<file path="src/rtl/vec_pkg.sv">
// Shared constants, types and decode helpers for the vector instruction front end.
// Holds encodings, ALU codes, the control state enum and the pure decode function.
package vec_pkg;

    localparam int VLEN = 256;

    localparam logic [6:0] OPC_VEC   = 7'b1010111;
    localparam logic [6:0] OPC_LOAD  = 7'b0000111;
    localparam logic [6:0] OPC_STORE = 7'b0100111;

    localparam logic [2:0] F3_OPIVV = 3'b000;
    localparam logic [2:0] F3_OPCFG = 3'b111;

    // Vector memory element widths carried in the funct3 slot
    localparam logic [2:0] MW_E8  = 3'b000;
    localparam logic [2:0] MW_E16 = 3'b101;
    localparam logic [2:0] MW_E32 = 3'b110;
    localparam logic [2:0] MW_E64 = 3'b111;

    localparam logic [5:0] F6_VADD = 6'b000000;
    localparam logic [5:0] F6_VSUB = 6'b000010;
    localparam logic [5:0] F6_VAND = 6'b001001;
    localparam logic [5:0] F6_VOR  = 6'b001010;
    localparam logic [5:0] F6_VXOR = 6'b001011;

    typedef enum logic [2:0] {
        ALU_ADD = 3'd0,
        ALU_SUB = 3'd1,
        ALU_AND = 3'd2,
        ALU_OR  = 3'd3,
        ALU_XOR = 3'd4
    } alu_op_t;

    typedef enum logic [1:0] {
        IDLE,
        ISSUE,
        GAP
    } state_t;

    typedef enum logic [1:0] {
        CLS_ILLEGAL,
        CLS_ALU,
        CLS_LDST,
        CLS_VLEN
    } instr_class_t;

    typedef struct packed {
        instr_class_t cls;
        alu_op_t      alu_op;
        logic [4:0]   s1;
        logic [4:0]   s2;
        logic [4:0]   dest;
        logic [7:0]   vtype;
        logic [5:0]   vl;
    } decode_t;

    typedef struct packed {
        logic       is_alu;
        logic       is_ldst;
        logic       is_vlen;
        logic       illegal;
        alu_op_t    alu_op;
        logic [4:0] s1;
        logic [4:0] s2;
        logic [4:0] dest;
    } issue_t;

    // vl = min(avl, VLEN / SEW) with SEW = 8 << vsew
    function automatic logic [5:0] calc_vl(input logic [4:0] avl, input logic [2:0] vsew);
        logic [5:0] vlmax;
        vlmax = 6'(VLEN >> (3 + int'(vsew)));
        return ({1'b0, avl} < vlmax) ? {1'b0, avl} : vlmax;
    endfunction

    function automatic decode_t decode(input logic [31:0] instr);
        decode_t    d;
        logic [6:0] opcode;
        logic [2:0] funct3;
        opcode = instr[6:0];
        funct3 = instr[14:12];
        d      = '0;
        d.cls  = CLS_ILLEGAL;

        if (opcode == OPC_VEC && funct3 == F3_OPIVV && instr[25]) begin
            case (instr[31:26])
                F6_VADD: begin d.cls = CLS_ALU; d.alu_op = ALU_ADD; end
                F6_VSUB: begin d.cls = CLS_ALU; d.alu_op = ALU_SUB; end
                F6_VAND: begin d.cls = CLS_ALU; d.alu_op = ALU_AND; end
                F6_VOR:  begin d.cls = CLS_ALU; d.alu_op = ALU_OR;  end
                F6_VXOR: begin d.cls = CLS_ALU; d.alu_op = ALU_XOR; end
                default: d.cls = CLS_ILLEGAL;
            endcase
            if (d.cls == CLS_ALU) begin
                d.s1   = instr[19:15];
                d.s2   = instr[24:20];
                d.dest = instr[11:7];
            end
        end else if ((opcode == OPC_LOAD || opcode == OPC_STORE) &&
                     (funct3 == MW_E8 || funct3 == MW_E16 ||
                      funct3 == MW_E32 || funct3 == MW_E64)) begin
            d.cls  = CLS_LDST;
            d.s1   = instr[19:15];
            d.dest = instr[11:7];
        end else if (opcode == OPC_VEC && funct3 == F3_OPCFG &&
                     instr[31:30] == 2'b11 && !instr[25]) begin
            // vsew = instr[25:23]; bit 25 set means an unsupported SEW
            d.cls   = CLS_VLEN;
            d.vtype = instr[27:20];
            d.vl    = calc_vl(instr[19:15], instr[25:23]);
        end
        return d;
    endfunction

endpackage

</file>
<file path="src/rtl/vec_instr_fifo.sv">
// Synchronous show-ahead FIFO with full/empty flags; writes are refused while full,
// even when a read happens on the same edge.
module vec_instr_fifo #(
    parameter int WIDTH = 32,
    parameter int DEPTH = 4
) (
    input  logic             clk,
    input  logic             rst,
    input  logic             wr_en,
    input  logic [WIDTH-1:0] wr_data,
    input  logic             rd_en,
    output logic [WIDTH-1:0] rd_data,
    output logic             full,
    output logic             empty
);

    localparam int PTR_W = (DEPTH > 1) ? $clog2(DEPTH) : 1;
    localparam int CNT_W = $clog2(DEPTH + 1);

    logic [WIDTH-1:0] mem [DEPTH];
    logic [PTR_W-1:0] wr_ptr;
    logic [PTR_W-1:0] rd_ptr;
    logic [CNT_W-1:0] count;
    logic             do_wr;
    logic             do_rd;

    function automatic logic [PTR_W-1:0] next_ptr(input logic [PTR_W-1:0] p);
        return (p == PTR_W'(DEPTH - 1)) ? '0 : p + 1'b1;
    endfunction

    assign full    = (count == CNT_W'(DEPTH));
    assign empty   = (count == '0);
    assign do_wr   = wr_en && !full;
    assign do_rd   = rd_en && !empty;
    assign rd_data = mem[rd_ptr];

    // NOTE: state registers use non-blocking assignments so every flop samples
    // the pre-edge values, independent of statement order.
    always_ff @(posedge clk or posedge rst) begin
        if (rst) begin
            wr_ptr <= '0;
            rd_ptr <= '0;
            count  <= '0;
        end else begin
            if (do_wr) wr_ptr <= next_ptr(wr_ptr);
            if (do_rd) rd_ptr <= next_ptr(rd_ptr);
            case ({do_wr, do_rd})
                2'b10:   count <= count + 1'b1;
                2'b01:   count <= count - 1'b1;
                default: count <= count;
            endcase
        end
    end

    // NOTE: storage is deliberately left out of reset; the empty flag guards
    // every read, so stale contents are never consumed.
    always_ff @(posedge clk) begin
        if (do_wr) mem[wr_ptr] <= wr_data;
    end

endmodule

</file>
<file path="src/rtl/vec_instr_decoder.sv">
// Vector instruction decoder: buffers words, pops one at a time in IDLE and holds the
// decoded issue until the controller reports completion, followed by a one-cycle gap.
module vec_instr_decoder
    import vec_pkg::*;
(
    input  logic        clk,
    input  logic        rst,
    input  logic [31:0] instr_in,
    input  logic        instr_valid,
    output logic        instr_ready,
    output logic [2:0]  ALU_op_to_controller,
    output logic [4:0]  address_s1_to_controller,
    output logic [4:0]  address_s2_to_controller,
    output logic [4:0]  address_destination_to_controller,
    output logic        is_alu_op,
    output logic        is_load_store_op,
    output logic        is_vlen_op,
    input  logic        op_done,
    output logic [7:0]  vtype_out,
    output logic [5:0]  vl_out,
    output logic        illegal_instr
);

    logic        fifo_full;
    logic        fifo_empty;
    logic        pop;
    logic [31:0] head;
    decode_t     dec;
    state_t      state_q, state_d;
    issue_t      out_q, out_d;
    logic [7:0]  vtype_q, vtype_d;
    logic [5:0]  vl_q, vl_d;

    vec_instr_fifo #(
        .WIDTH (32),
        .DEPTH (4)
    ) u_fifo (
        .clk     (clk),
        .rst     (rst),
        .wr_en   (instr_valid),
        .wr_data (instr_in),
        .rd_en   (pop),
        .rd_data (head),
        .full    (fifo_full),
        .empty   (fifo_empty)
    );

    assign dec = decode(head);

    // NOTE: every signal written here gets a default first, so no path through
    // the case can leave one unassigned and infer a latch.
    always_comb begin
        state_d       = state_q;
        out_d         = out_q;
        out_d.illegal = 1'b0;
        vtype_d       = vtype_q;
        vl_d          = vl_q;
        pop           = 1'b0;

        case (state_q)
            IDLE: begin
                out_d = '0;
                if (!fifo_empty) begin
                    pop = 1'b1;
                    if (dec.cls == CLS_ILLEGAL) begin
                        out_d.illegal = 1'b1;
                    end else begin
                        out_d.is_alu  = (dec.cls == CLS_ALU);
                        out_d.is_ldst = (dec.cls == CLS_LDST);
                        out_d.is_vlen = (dec.cls == CLS_VLEN);
                        out_d.alu_op  = dec.alu_op;
                        out_d.s1      = dec.s1;
                        out_d.s2      = dec.s2;
                        out_d.dest    = dec.dest;
                        state_d       = ISSUE;
                        if (dec.cls == CLS_VLEN) begin
                            vtype_d = dec.vtype;
                            vl_d    = dec.vl;
                        end
                    end
                end
            end
            ISSUE: begin
                if (op_done) begin
                    out_d   = '0;
                    state_d = GAP;
                end
            end
            GAP: begin
                out_d   = '0;
                state_d = IDLE;
            end
            default: begin
                out_d   = '0;
                state_d = IDLE;
            end
        endcase
    end

    always_ff @(posedge clk or posedge rst) begin
        if (rst) begin
            state_q <= IDLE;
            out_q   <= '0;
            vtype_q <= '0;
            vl_q    <= '0;
        end else begin
            state_q <= state_d;
            out_q   <= out_d;
            vtype_q <= vtype_d;
            vl_q    <= vl_d;
        end
    end

    assign instr_ready                       = !fifo_full;
    assign is_alu_op                         = out_q.is_alu;
    assign is_load_store_op                  = out_q.is_ldst;
    assign is_vlen_op                        = out_q.is_vlen;
    assign illegal_instr                     = out_q.illegal;
    assign ALU_op_to_controller              = out_q.alu_op;
    assign address_s1_to_controller          = out_q.s1;
    assign address_s2_to_controller          = out_q.s2;
    assign address_destination_to_controller = out_q.dest;
    assign vtype_out                         = vtype_q;
    assign vl_out                            = vl_q;

endmodule

</file>
<file path="config.mk">
export PLATFORM = ihp-sg13g2
export DESIGN_NAME = vec_instr_decoder
export DESIGN_NICKNAME = d
export VERILOG_FILES = /design/src/rtl/vec_pkg.sv /design/src/rtl/vec_instr_fifo.sv /design/src/rtl/vec_instr_decoder.sv
export SDC_FILE = /design/constraint.sdc
export NUM_CORES = 1
export LEC_CHECK = 0
export ABC_AREA = 1
export ABC_CLOCK_PERIOD_IN_PS = 1700
export BUFFER_PORTS_ARGS = -buffer_cell sg13g2_buf_2
export CORE_MARGIN = 20
export CORE_UTILIZATION = 47
export CTS_BUF_LIST = sg13g2_buf_16
export CTS_CLUSTER_SIZE = 7
export DETAILED_ROUTE_END_ITERATION = 10
export PLACE_DENSITY_LB_ADDON = 0.08
export REMOVE_ABC_BUFFERS = 1
export SYNTH_ARGS = -nofsm -noshare
export SYNTH_HDL_FRONTEND = slang
export SYNTH_SLANG_ARGS = --single-unit
</file>
<file path="constraint.sdc">
create_clock -name clk -period 1.7 [get_ports clk]
set_input_delay 0.085 -clock clk [delete_from_list [all_inputs] [get_ports clk]]
set_output_delay 0.085 -clock clk [all_outputs]
set_load 0.02 [all_outputs]
</file>
==> impl_metrics.yaml, run 1 <==
min_path:
  hold-path-cell-count: 3
  hold_removal_path_class: "in -> reg"
final_layout:
  utilization: 0.611
  final_cells: 1229
  num-nets-final: 1256
  final_cell_area_um2: 18900
  post_route_cells_drive_above_1_share: 0.155
  multi_input_comb_area_um2: 5280
  fillers: 1667
  antenna_cells_inserted: 0
  most_common_cell_after_layout_fill_and_taps_aside: "nand2_1"
  regArea_um2: 8380
  layout_common_cells: "274 x nand2_1, 170 x dfrbpq_1, 152 x o21ai_1, 128 x tiehi, 91 x buf_2"
  area_growth_pct: 26.9
power:
  power.density_cell_area_nw_per_um2: 960
  intPower_mw: 13.5
  power.net_switching_mw: 4.64
  total_power_mw: 18.1
  cellLeakagePower_nw: 870
  p_sw_frac: 0.256
  clkPwrFrac: 0.317
  power.ir.vdd_worst_mv: 29.6
  p_comb_frac: 0.233
  sequentialPowerShare: 0.450
logic_synthesis:
  proportion_of_synthesized_chip_area_in_sequential_cells: 0.563
  ys_warns: 1
  synth.largest_area_cell: "dfrbpq_1"
  syn_area_per_cell_um2: 16.1
  synth_largest_type_area_fraction: 0.563
  synth_cell_type_count: 35
  syn-instance-count: 926
  synth.cell_area_um2: 14900
  synth.ff_latch_count: 171
  netlist_top_cells_area: "dfrbpq_1 56%, nand2_1 13%, o21ai_1 9.3%"
cts:
  cts-root-buf: "buf_16"
  numClockSinks: 171
  tritoncts.num_buffers: 49
  clock_latency_ns: 0.29
  cts.clk_slew.worst_paths_ns: 0.02
  max-clock-path-buffers: 3
  cts.htree.levels: 5
  cts_tree: "built"
placed_design:
  buffer_ports.inserted: 70
  postPlaceCellArea_um2: 16500
  dpl.cell_count: 1167
  place_worst_setup_slack_ns: 0.0292
  place.gp.congestion: 0.498
  dp_hpwl_um: 20700
drt:
  route.metal4.wl_um: 305
  wl_metal2_um: 14000
  detailroute.via_count: 6568
  maxUsedRoutingLayer: "Metal4"
  vias_per_cell: 5.34
  drc: 0
  drtIter0Drc: 205
  wirelength_um: 27000
  detail_route.first_pass.iterations: 4
  wl_metal3_um: 12700
  ant_nets: 0
  drt-wirelength-per-cell_um: 22.0
timing:
  timing.final.hold_violations: 0
  period_share: 0.911
  rsz0062_at_grt: "false"
  worstMarginPinSlew_ns: 0.251
  worst_clock_skew_ns: 0.00479
  worst_slew_margin_rel: 0.900
  finalCriticalPeriod_ns: 1.55
  fmax_mhz: 646
  max_fanout_violation_count: 1
  report.final.slew_viol_count: 0
  worst_case_setup_margin_in_the_final_layout_ns: 0.151
  setup_viol: 0
worst_setup_path:
  start_kind: "flip-flop"
  r2r_setup_slack_ns: 0.15
  cp-startpoint: "u_fifo.rd_ptr[0]$_DFFE_PP0P_"
  worst_ep_required_time_ns: 1.86
  critical_path.endpoint: "vtype_out[7]$_DFFE_PP0P_"
  crit_path_end_kind: "flip-flop"
  timing.setup.critical_path_class: "reg -> reg"
  r2r-end: "vtype_out[7]$_DFFE_PP0P_"
  worstRegToRegCells: 14
  largest_fanout_on_the_critical_path: 8
  arrival_worst_endpoint_ns: 1.71
  worstReg2RegStart: "u_fifo.rd_ptr[0]$_DFFE_PP0P_"
global_routing:
  grt-ovfl-total: 0
  grt_max_degree: 17
  grt_pass1_vias: 6941
  gr-usage-all-layers: 0.0776
  global_route_wire_length_before_repair_um: 43400
  antenna_found_initial: 0
die:
  die-width_um: 218
  core_region_area_um2: 30900
  floorplan.initialDensity: 0.482
  n_tap_cell: 0
  io_pins: 73
  die_height_um: 218
  rows: 46
  die-area_um2: 47500
outcome:
  outcome: "finished with violations"
  failed_checks: "fanout limit"
flow_run:
  max_cap_viol_count: 0
worst max-delay path: stages, from the launching register on:
cell      delay, ns
dfrbpq_1       0.18
buf_8          0.10
inv_16         0.03
buf_2          0.12
nand2_1        0.06
nor2b_1        0.08
nor2_1         0.11
nand2b_1       0.09
nor3_1         0.13
nand2_2        0.10
nor2_2         0.09
buf_8          0.11
buf_1          0.11
nor2_1         0.05
a21oi_1        0.06
cells by family (layout without fill, tap and decap cells):
group                  count (synthesis)  count (layout)  synth area share
XOR/XNOR                               6               6           0.00586
flip-flops                           171             171             0.563
buffers and inverters                131             306            0.0809
AO/OA/AOI/OAI                        188             188             0.117
AND/OR/NAND/NOR                      422             422             0.225
other                                  2             130          0.000976
multiplexers                           6               6           0.00732
power by group through the flow:
| stage | Clock, mW | Sequential (mW) | Combinational (mW) |
|---|---|---|---|
| after floorplan | 0 | 8.18 | 2.74 |
| after global placement | 0 | 8.20 | 4.09 |
| after detailed placement | 0 | 8.21 | 4.14 |
| after CTS | 5.79 | 8.18 | 4.17 |
| after global routing | 5.96 | 8.29 | 4.83 |
| final | 5.74 | 8.16 | 4.22 |
how the worst min path moves through the flow:
stage	from	endpoint	slack (ns)
after CTS	instr_in[23]	u_fifo.mem[3][23]$_DFFE_PP_	0.005
after global placement	state_q[1]$_DFFE_PP0P_	state_q[1]$_DFFE_PP0P_	0.26
after detailed placement	state_q[1]$_DFFE_PP0P_	state_q[1]$_DFFE_PP0P_	0.27
final	instr_in[23]	u_fifo.mem[3][23]$_DFFE_PP_	0.03
after floorplan	instr_in[10]	u_fifo.mem[3][10]$_DFFE_PP_	0.24
after global routing	instr_in[21]	u_fifo.mem[0][21]$_DFFE_PP_	0.02
Yosys cell counts:
library cell,number
tielo,1
nor2_1,36
inv_8,1
buf_16,4
nor3_2,1
a21oi_1,26
nand2_2,25
buf_2,7
nand2_1,275
a21oi_2,2
buf_1,33
a22oi_1,7
or2_1,1
nand3_1,44
xor2_1,1
buf_8,9
tiehi,1
nor2b_1,7
nand4_1,2
o21ai_1,152
nand2b_2,1
a21o_1,1
nand3b_1,4
buf_4,3
inv_16,1
inv_4,2
xnor2_1,5
mux2_1,6
and2_1,8
inv_2,1
dfrbpq_1,171
nor2_2,4
nand2b_1,9
inv_1,70
nor3_1,5
sequential cells by signal, indices dropped and copies added, names as in the netlist:
name	cells
vl_out	5
address_destination_to_controller	5
address_s1_to_controller	5
is_load_store_op	1
ALU_op_to_controller	3
address_s2_to_controller	5
u_fifo.count	3
is_vlen_op	1
is_alu_op	1
state_q	2
u_fifo.wr_ptr	2
u_fifo.rd_ptr	2
vtype_out	7
illegal_instr	1
u_fifo.mem	128
through the flow:
stage                     hold WS, ns  TNS (ns)
final                          0.0331         0
after global placement          0.261         0
after global routing           0.0226         0
after floorplan                 0.237    -52.21
after detailed placement        0.265         0
after CTS                     0.00522         0
per-layer routing:
| metal | GRT usage | vias up |
|---|---|---|
| Metal1 | - | 3576 |
| Metal2 | 0.185 | 2929 |
| Metal3 | 0.131 | 63 |
| Metal4 | 0 | 0 |
| Metal5 | 0 | - |
timing repair:
action | CTS | global route
setup endpoints to repair | 0 | 32
setup buffers | 0 | 2
gates resized for setup | 0 | 10
hold buffers | 0 | 0
final cells by class:
class / instances / share of cell area
sequential: 171 / 0.444
timing repair buffer: 171 / 0.0808
multi-input combinational: 622 / 0.280
clock buffer: 49 / 0.118
tie: 130 / 0.0500
inverter: 75 / 0.0245
clock inverter: 11 / 0.00317
Power figures use the tool's default switching activity.
==> run 2, diff against run 1 <==
--- a/config.mk
+++ b/config.mk
@@ -8,7 +8,9 @@
 export ABC_AREA = 1
 export ABC_CLOCK_PERIOD_IN_PS = 1700
 export BUFFER_PORTS_ARGS = -buffer_cell sg13g2_buf_2
-export CORE_MARGIN = 20
+export CAP_MARGIN = 40
+export CORE_ASPECT_RATIO = 1.25
+export CORE_MARGIN = 22
 export CORE_UTILIZATION = 47
 export CTS_BUF_LIST = sg13g2_buf_16
 export CTS_CLUSTER_SIZE = 7
==> run 2 against run 1 <==
Largest power group unchanged. Largest cell class unchanged. Worst hold slack worse by 0.0023 ns. Maximum frequency decreased by 2.7%. Register-to-register slack worse by 0.04 ns. The run still ends with fanout limit unresolved. Via count is 1.7% lower. Critical path type unchanged. Critical endpoint is now address_s1_to_controller[3]$_DFFE_PP0P_. Routed wire length up 0.50%. Sequential cell count unchanged. Utilization is 0.69 points lower. Critical path depth fell by 1. Final area hardly changed. Sequential power barely moved.
==> impl_metrics.yaml, run 2 (synthesized netlist as in run 1, its figures left out) <==
outcome:
  outcome: "finished with violations"
  failed_checks: "fanout limit"
cts:
  tritoncts.num_buffers: 49
  clock_latency_ns: 0.29
  cts-root-buf: "buf_16"
  cts.htree.levels: 5
  cts_hold_repair.buffers: 0
  cts.clk_slew.worst_paths_ns: 0.02
  numClockSinks: 171
  max-clock-path-buffers: 3
  cts_tree: "built"
flow_run:
  max_cap_viol_count: 0
worst_setup_path:
  timing.setup.critical_path_class: "reg -> reg"
  critical_path.most_common_cell: "nand2_2"
  wp_buf_inv: 4
  start_kind: "flip-flop"
  arrival_worst_endpoint_ns: 1.77
  crit_path_max_incr_delay_ns: 0.28
  cp-startpoint: "u_fifo.rd_ptr[1]$_DFFE_PP0P_"
  largest_fanout_on_the_critical_path: 7
  crit_path_end_kind: "flip-flop"
  worst_ep_required_time_ns: 1.87
  worstReg2RegStart: "u_fifo.rd_ptr[1]$_DFFE_PP0P_"
  timing.critical_path.slowest_stage_cell: "dfrbpq_1"
  crit_path_cell_trace: "inv_4 -> buf_2 -> nand3_1 -> nand2_2 -> inv_4 -> nand4_1 -> nand2b_2 -> nor2_2 -> nand2_2 -> nand2_2 -> buf_1 -> nand2_2 -> nand2_2"
  cp_top_family: "simple AND/OR/NAND/NOR gates"
final_layout:
  post_route_cells_drive_above_1_share: 0.155
  most_common_cell_after_layout_fill_and_taps_aside: "nand2_1"
  num-nets-final: 1259
  layout_common_cells: "274 x nand2_1, 170 x dfrbpq_1, 152 x o21ai_1, 128 x tiehi, 91 x buf_2"
  utilization: 0.604
  top_register: "u_fifo.mem"
  antenna_cells_inserted: 0
  final_cells: 1232
  largest_register_ff_count: 128
  area_growth_pct: 26.9
die:
  die-width_um: 203
  n_tap_cell: 0
  die_height_um: 243
  core_region_area_um2: 31200
  rows: 52
  floorplan.initialDensity: 0.476
  io_pins: 73
  die-area_um2: 49300
timing:
  whs_ns: 0.0309
  worst_slew_margin_rel: 0.903
  finalCriticalPeriod_ns: 1.59
  setup_viol: 0
  report.final.slew_viol_count: 0
  worst_case_setup_margin_in_the_final_layout_ns: 0.109
  max_fanout_violation_count: 1
  fmax_mhz: 628
  worst_clock_skew_ns: 0.00881
  period_share: 0.936
  timing.final.hold_violations: 0
  worstMarginPinSlew_ns: 0.243
global_routing:
  global_route_wire_length_before_repair_um: 43300
  antenna_found_initial: 0
  grt_pass1_vias: 6806
  gr-usage-all-layers: 0.0757
  grt_max_degree: 17
  grt-ovfl-total: 0
drt:
  detail_route.first_pass.iterations: 4
  wirelength_um: 27200
  vias_per_cell: 5.24
  detailroute.via_count: 6456
  ant_nets: 0
  drt-wirelength-per-cell_um: 22.1
  drc: 0
  drtIter0Drc: 199
placed_design:
  buffer_ports.inserted: 70
  place_worst_setup_slack_ns: -0.0709
  dp_hpwl_um: 20600
  dpl.cell_count: 1166
  place.gp.congestion: 0.514
min_path:
  hold_start: "instr_in[15]"
  hold_removal_path_class: "in -> reg"
power:
  cellLeakagePower_nw: 891
  power.ir.vdd_worst_mv: 16.2
  power.density_cell_area_nw_per_um2: 963
run 2: area by class of cell:
type,instances,area [um^2]
clock buffer,49,2220
clock inverter,11,59.9
fill,1713,12400
inverter,75,463
multi-input combinational,622,5300
sequential,171,8380
tie,130,943
timing repair buffer,174,1510
run 2: report_power, final:
part	switching, mW	internal [mW]	total, mW
clock	1.52	4.19	5.71
combinational	2.62	1.69	4.31
sequential	0.535	7.62	8.15
run 2: tightest hold or removal path, stage by stage:
cell,delay [ns]
buf_2,0.06
inv_1,0.07
o21ai_1,0.07
run 2: worst paths after layout:
path	end	slack (ns)	depth (start not counted)
hold / removal	u_fifo.mem[0][15]$_DFFE_PP_	0.03	3
hold reg to reg	state_q[1]$_DFFE_PP0P_	0.27	1
max in group asynchronous	vtype_out[7]$_DFFE_PP0P_	1.13	4
min in group asynchronous	vtype_out[1]$_DFFE_PP0P_	0.12	2
setup reg to reg	address_s1_to_controller[3]$_DFFE_PP0P_	0.11	13
setup / recovery	address_s1_to_controller[3]$_DFFE_PP0P_	0.11	13
run 2: timing repair:
action / in CTS / in global routing
pin swaps: 1 / 2
gates cloned: 0 / 0
endpoints found under the hold margin: 0 / 0
gates resized for setup: 3 / 12
setup endpoints to repair: 9 / 28
setup buffers: 3 / 3
run 2: through the flow:
stage	instance area [um^2]	power (mW)	TNS, ns
final	18900	18.2	0
after global routing	18900	19.1	-0.00241
after CTS	18800	18.2	0
after detailed placement	16500	12.4	-0.421
after global placement	16500	12.3	-0.250
after floorplan	15100	10.9	-52.21
run 2: routing by layer:
layer	up-vias	wire (um)	track usage
Metal1	3578	-	-
Metal2	2838	14500	0.186
Metal3	38	12400	0.124
Metal4	2	284	0
Metal5	-	13	0
==> run 3, diff against run 2 <==
--- a/config.mk
+++ b/config.mk
@@ -16,7 +16,6 @@
 export CTS_CLUSTER_SIZE = 7
 export DETAILED_ROUTE_END_ITERATION = 10
 export PLACE_DENSITY_LB_ADDON = 0.08
-export REMOVE_ABC_BUFFERS = 1
 export SYNTH_ARGS = -nofsm -noshare
 export SYNTH_HDL_FRONTEND = slang
 export SYNTH_SLANG_ARGS = --single-unit
==> run 3 against run 2 <==
Die area unchanged. Total power up 0.32%. Sequential power about the same. Clock power about the same. Worst setup slack better by 0.043 ns. First-iteration DRC count up 14%. Clock skew down 0.0020 ns. Register-to-register slack better by 0.04 ns. The flow still finishes with violations (fanout limit). Highest routed layer unchanged. Critical path depth up 1.
==> impl_metrics.yaml, run 3 (synthesized netlist as in run 1, its figures left out) <==
outcome:
  outcome: "finished with violations"
  failed_checks: "fanout limit"
timing:
  worstMarginPinSlew_ns: 0.286
  fmax_mhz: 646
  worst_clock_skew_ns: 0.00679
  max_fanout_violation_count: 1
  finalCriticalPeriod_ns: 1.55
  period_share: 0.911
  timing.final.hold_violations: 0
  worst_slew_margin_rel: 0.886
  rsz0062_at_grt: "false"
  setup_viol: 0
  report.final.slew_viol_count: 0
placed_design:
  dp_hpwl_um: 20200
  buffer_ports.inserted: 70
  place.gp.congestion: 0.511
  dpl.cell_count: 1167
final_layout:
  fillers: 1705
  antenna_cells_inserted: 0
  largest_register_ff_count: 128
  final_cells: 1233
  layout_common_cells: "271 x nand2_1, 171 x dfrbpq_1, 152 x o21ai_1, 128 x tiehi, 90 x buf_2"
  post_route_cells_drive_above_1_share: 0.156
  most_common_cell_after_layout_fill_and_taps_aside: "nand2_1"
  num-nets-final: 1260
  area_growth_pct: 27.2
  top_register: "u_fifo.mem"
drt:
  detailroute.via_count: 6483
  drt-wirelength-per-cell_um: 21.8
  drtIter0Drc: 227
  ant_nets: 0
  wirelength_um: 26900
  detail_route.first_pass.iterations: 4
  vias_per_cell: 5.26
  drc: 0
die:
  die_height_um: 243
  n_tap_cell: 0
  floorplan.initialDensity: 0.476
  die-width_um: 203
  die-area_um2: 49300
  rows: 52
  io_pins: 73
  core_region_area_um2: 31200
flow_run:
  max_cap_viol_count: 0
cts:
  cts_tree: "built"
  clock_latency_ns: 0.29
  cts_hold_repair.buffers: 0
  cts.clk_slew.worst_paths_ns: 0.02
  tritoncts.num_buffers: 49
  cts.htree.levels: 5
  cts-root-buf: "buf_16"
  max-clock-path-buffers: 3
  numClockSinks: 171
worst_setup_path:
  crit_path_cell_trace: "buf_2 -> buf_2 -> nand2_1 -> nand3_1 -> nand2_1 -> nand3_1 -> nor2_2 -> nand2b_2 -> nor2_2 -> nand2_2 -> nand2_2 -> buf_2 -> nand2_2 -> nand2_2"
  r2r-end: "address_s1_to_controller[4]$_DFFE_PP0P_"
  timing.setup.critical_path_class: "reg -> reg"
  arrival_worst_endpoint_ns: 1.72
  critical_path.most_common_cell: "nand2_2"
  worstRegToRegCells: 14
  worstReg2RegStart: "u_fifo.rd_ptr[1]$_DFFE_PP0P_"
  timing.critical_path.slowest_stage_cell: "dfrbpq_1"
  start_kind: "flip-flop"
  worst_ep_required_time_ns: 1.87
  largest_fanout_on_the_critical_path: 8
  crit_path_max_incr_delay_ns: 0.20
  crit_path_end_kind: "flip-flop"
  r2r_setup_slack_ns: 0.15
min_path:
  worst_hold_path.endpoint: "u_fifo.mem[0][25]$_DFFE_PP_"
  hold_start: "instr_in[25]"
  hold_removal_path_class: "in -> reg"
  hold-path-cell-count: 3
global_routing:
  grt-ovfl-total: 0
  global_route_wire_length_before_repair_um: 42900
  grt_pass1_vias: 6917
  gr-usage-all-layers: 0.0749
  grt_max_degree: 17
  antenna_found_initial: 0
power:
  cellLeakagePower_nw: 890
  power.density_cell_area_nw_per_um2: 964
  power.ir.vdd_worst_mv: 62.2
  total_power_mw: 18.2
-- run 3: per-layer routing --
metal / track usage / routed length [um] / vias to the layer above
Metal1: - / - / 3574
Metal2: 0.181 / 14200 / 2866
Metal3: 0.125 / 12500 / 41
Metal4: 0 / 211 / 2
Metal5: 0 / 11 / -
-- run 3: worst max path at each step --
stage                                      start                                      end  slack, ns  cells past startpoint
detailed placement  u_fifo.rd_ptr[0]$_DFFE_PP0P_                    vl_out[3]$_DFFE_PP0P_     -0.009                     12
finish              u_fifo.rd_ptr[1]$_DFFE_PP0P_  address_s1_to_controller[4]$_DFFE_PP0P_       0.15                     14
global placement    u_fifo.rd_ptr[0]$_DFFE_PP0P_                    vl_out[0]$_DFFE_PP0P_      0.009                     11
global route        u_fifo.rd_ptr[0]$_DFFE_PP0P_  address_s1_to_controller[4]$_DFFE_PP0P_     0.0004                     15
floorplan           u_fifo.rd_ptr[0]$_DFFE_PP0P_  address_s1_to_controller[4]$_DFFE_PP0P_       0.37                     14
CTS                 u_fifo.rd_ptr[0]$_DFFE_PP0P_                 vtype_out[2]$_DFFE_PP0P_     0.0009                     13
-- run 3: through the flow --
stage	setup slack (ns)	cell area, um^2	hold slack (ns)	TNS (ns)	utilization
detailed placement	-0.00928	16500	0.269	-0.0198	0.529
global route	0.000443	18900	0.0153	0	0.606
CTS	0.000858	18800	0.0117	0	0.602
floorplan	0.374	15800	0.237	0	-
finish	0.152	18900	0.0355	0	0.606
global placement	0.00906	16500	0.264	0	0.529
-- run 3: layout make-up --
| class | count | area [um^2] | share of cell area |
|---|---|---|---|
| inverters | 75 | 463 | 0.0245 |
| multi-input cells | 622 | 5300 | 0.280 |
| tie cells | 130 | 943 | 0.0499 |
| repair buffers | 175 | 1540 | 0.0816 |
| clock inverters | 11 | 59.9 | 0.00317 |
| flip-flops and latches | 171 | 8380 | 0.443 |
| clock buffers | 49 | 2220 | 0.118 |
-- run 3: what timing repair did --
item | CTS | global route
pin swaps | 0 | 5
resized for setup | 1 | 17
endpoints found under the setup margin | 5 | 27
setup buffers | 0 | 6
-- run 3: report_power, final --
group          total [mW]  internal (mW)  switching, mW
clock network        5.74           4.19           1.55
registers            8.14           7.61          0.521
logic                4.35           1.70           2.66
total                18.2           13.5           4.73
-- run 3: critical path, delay by kind of cell (launching register included) --
kind	cells	cell delay, ns
buffers and inverters	3	0.42
flip-flops	1	0.20
AND/OR/NAND/NOR	11	0.82
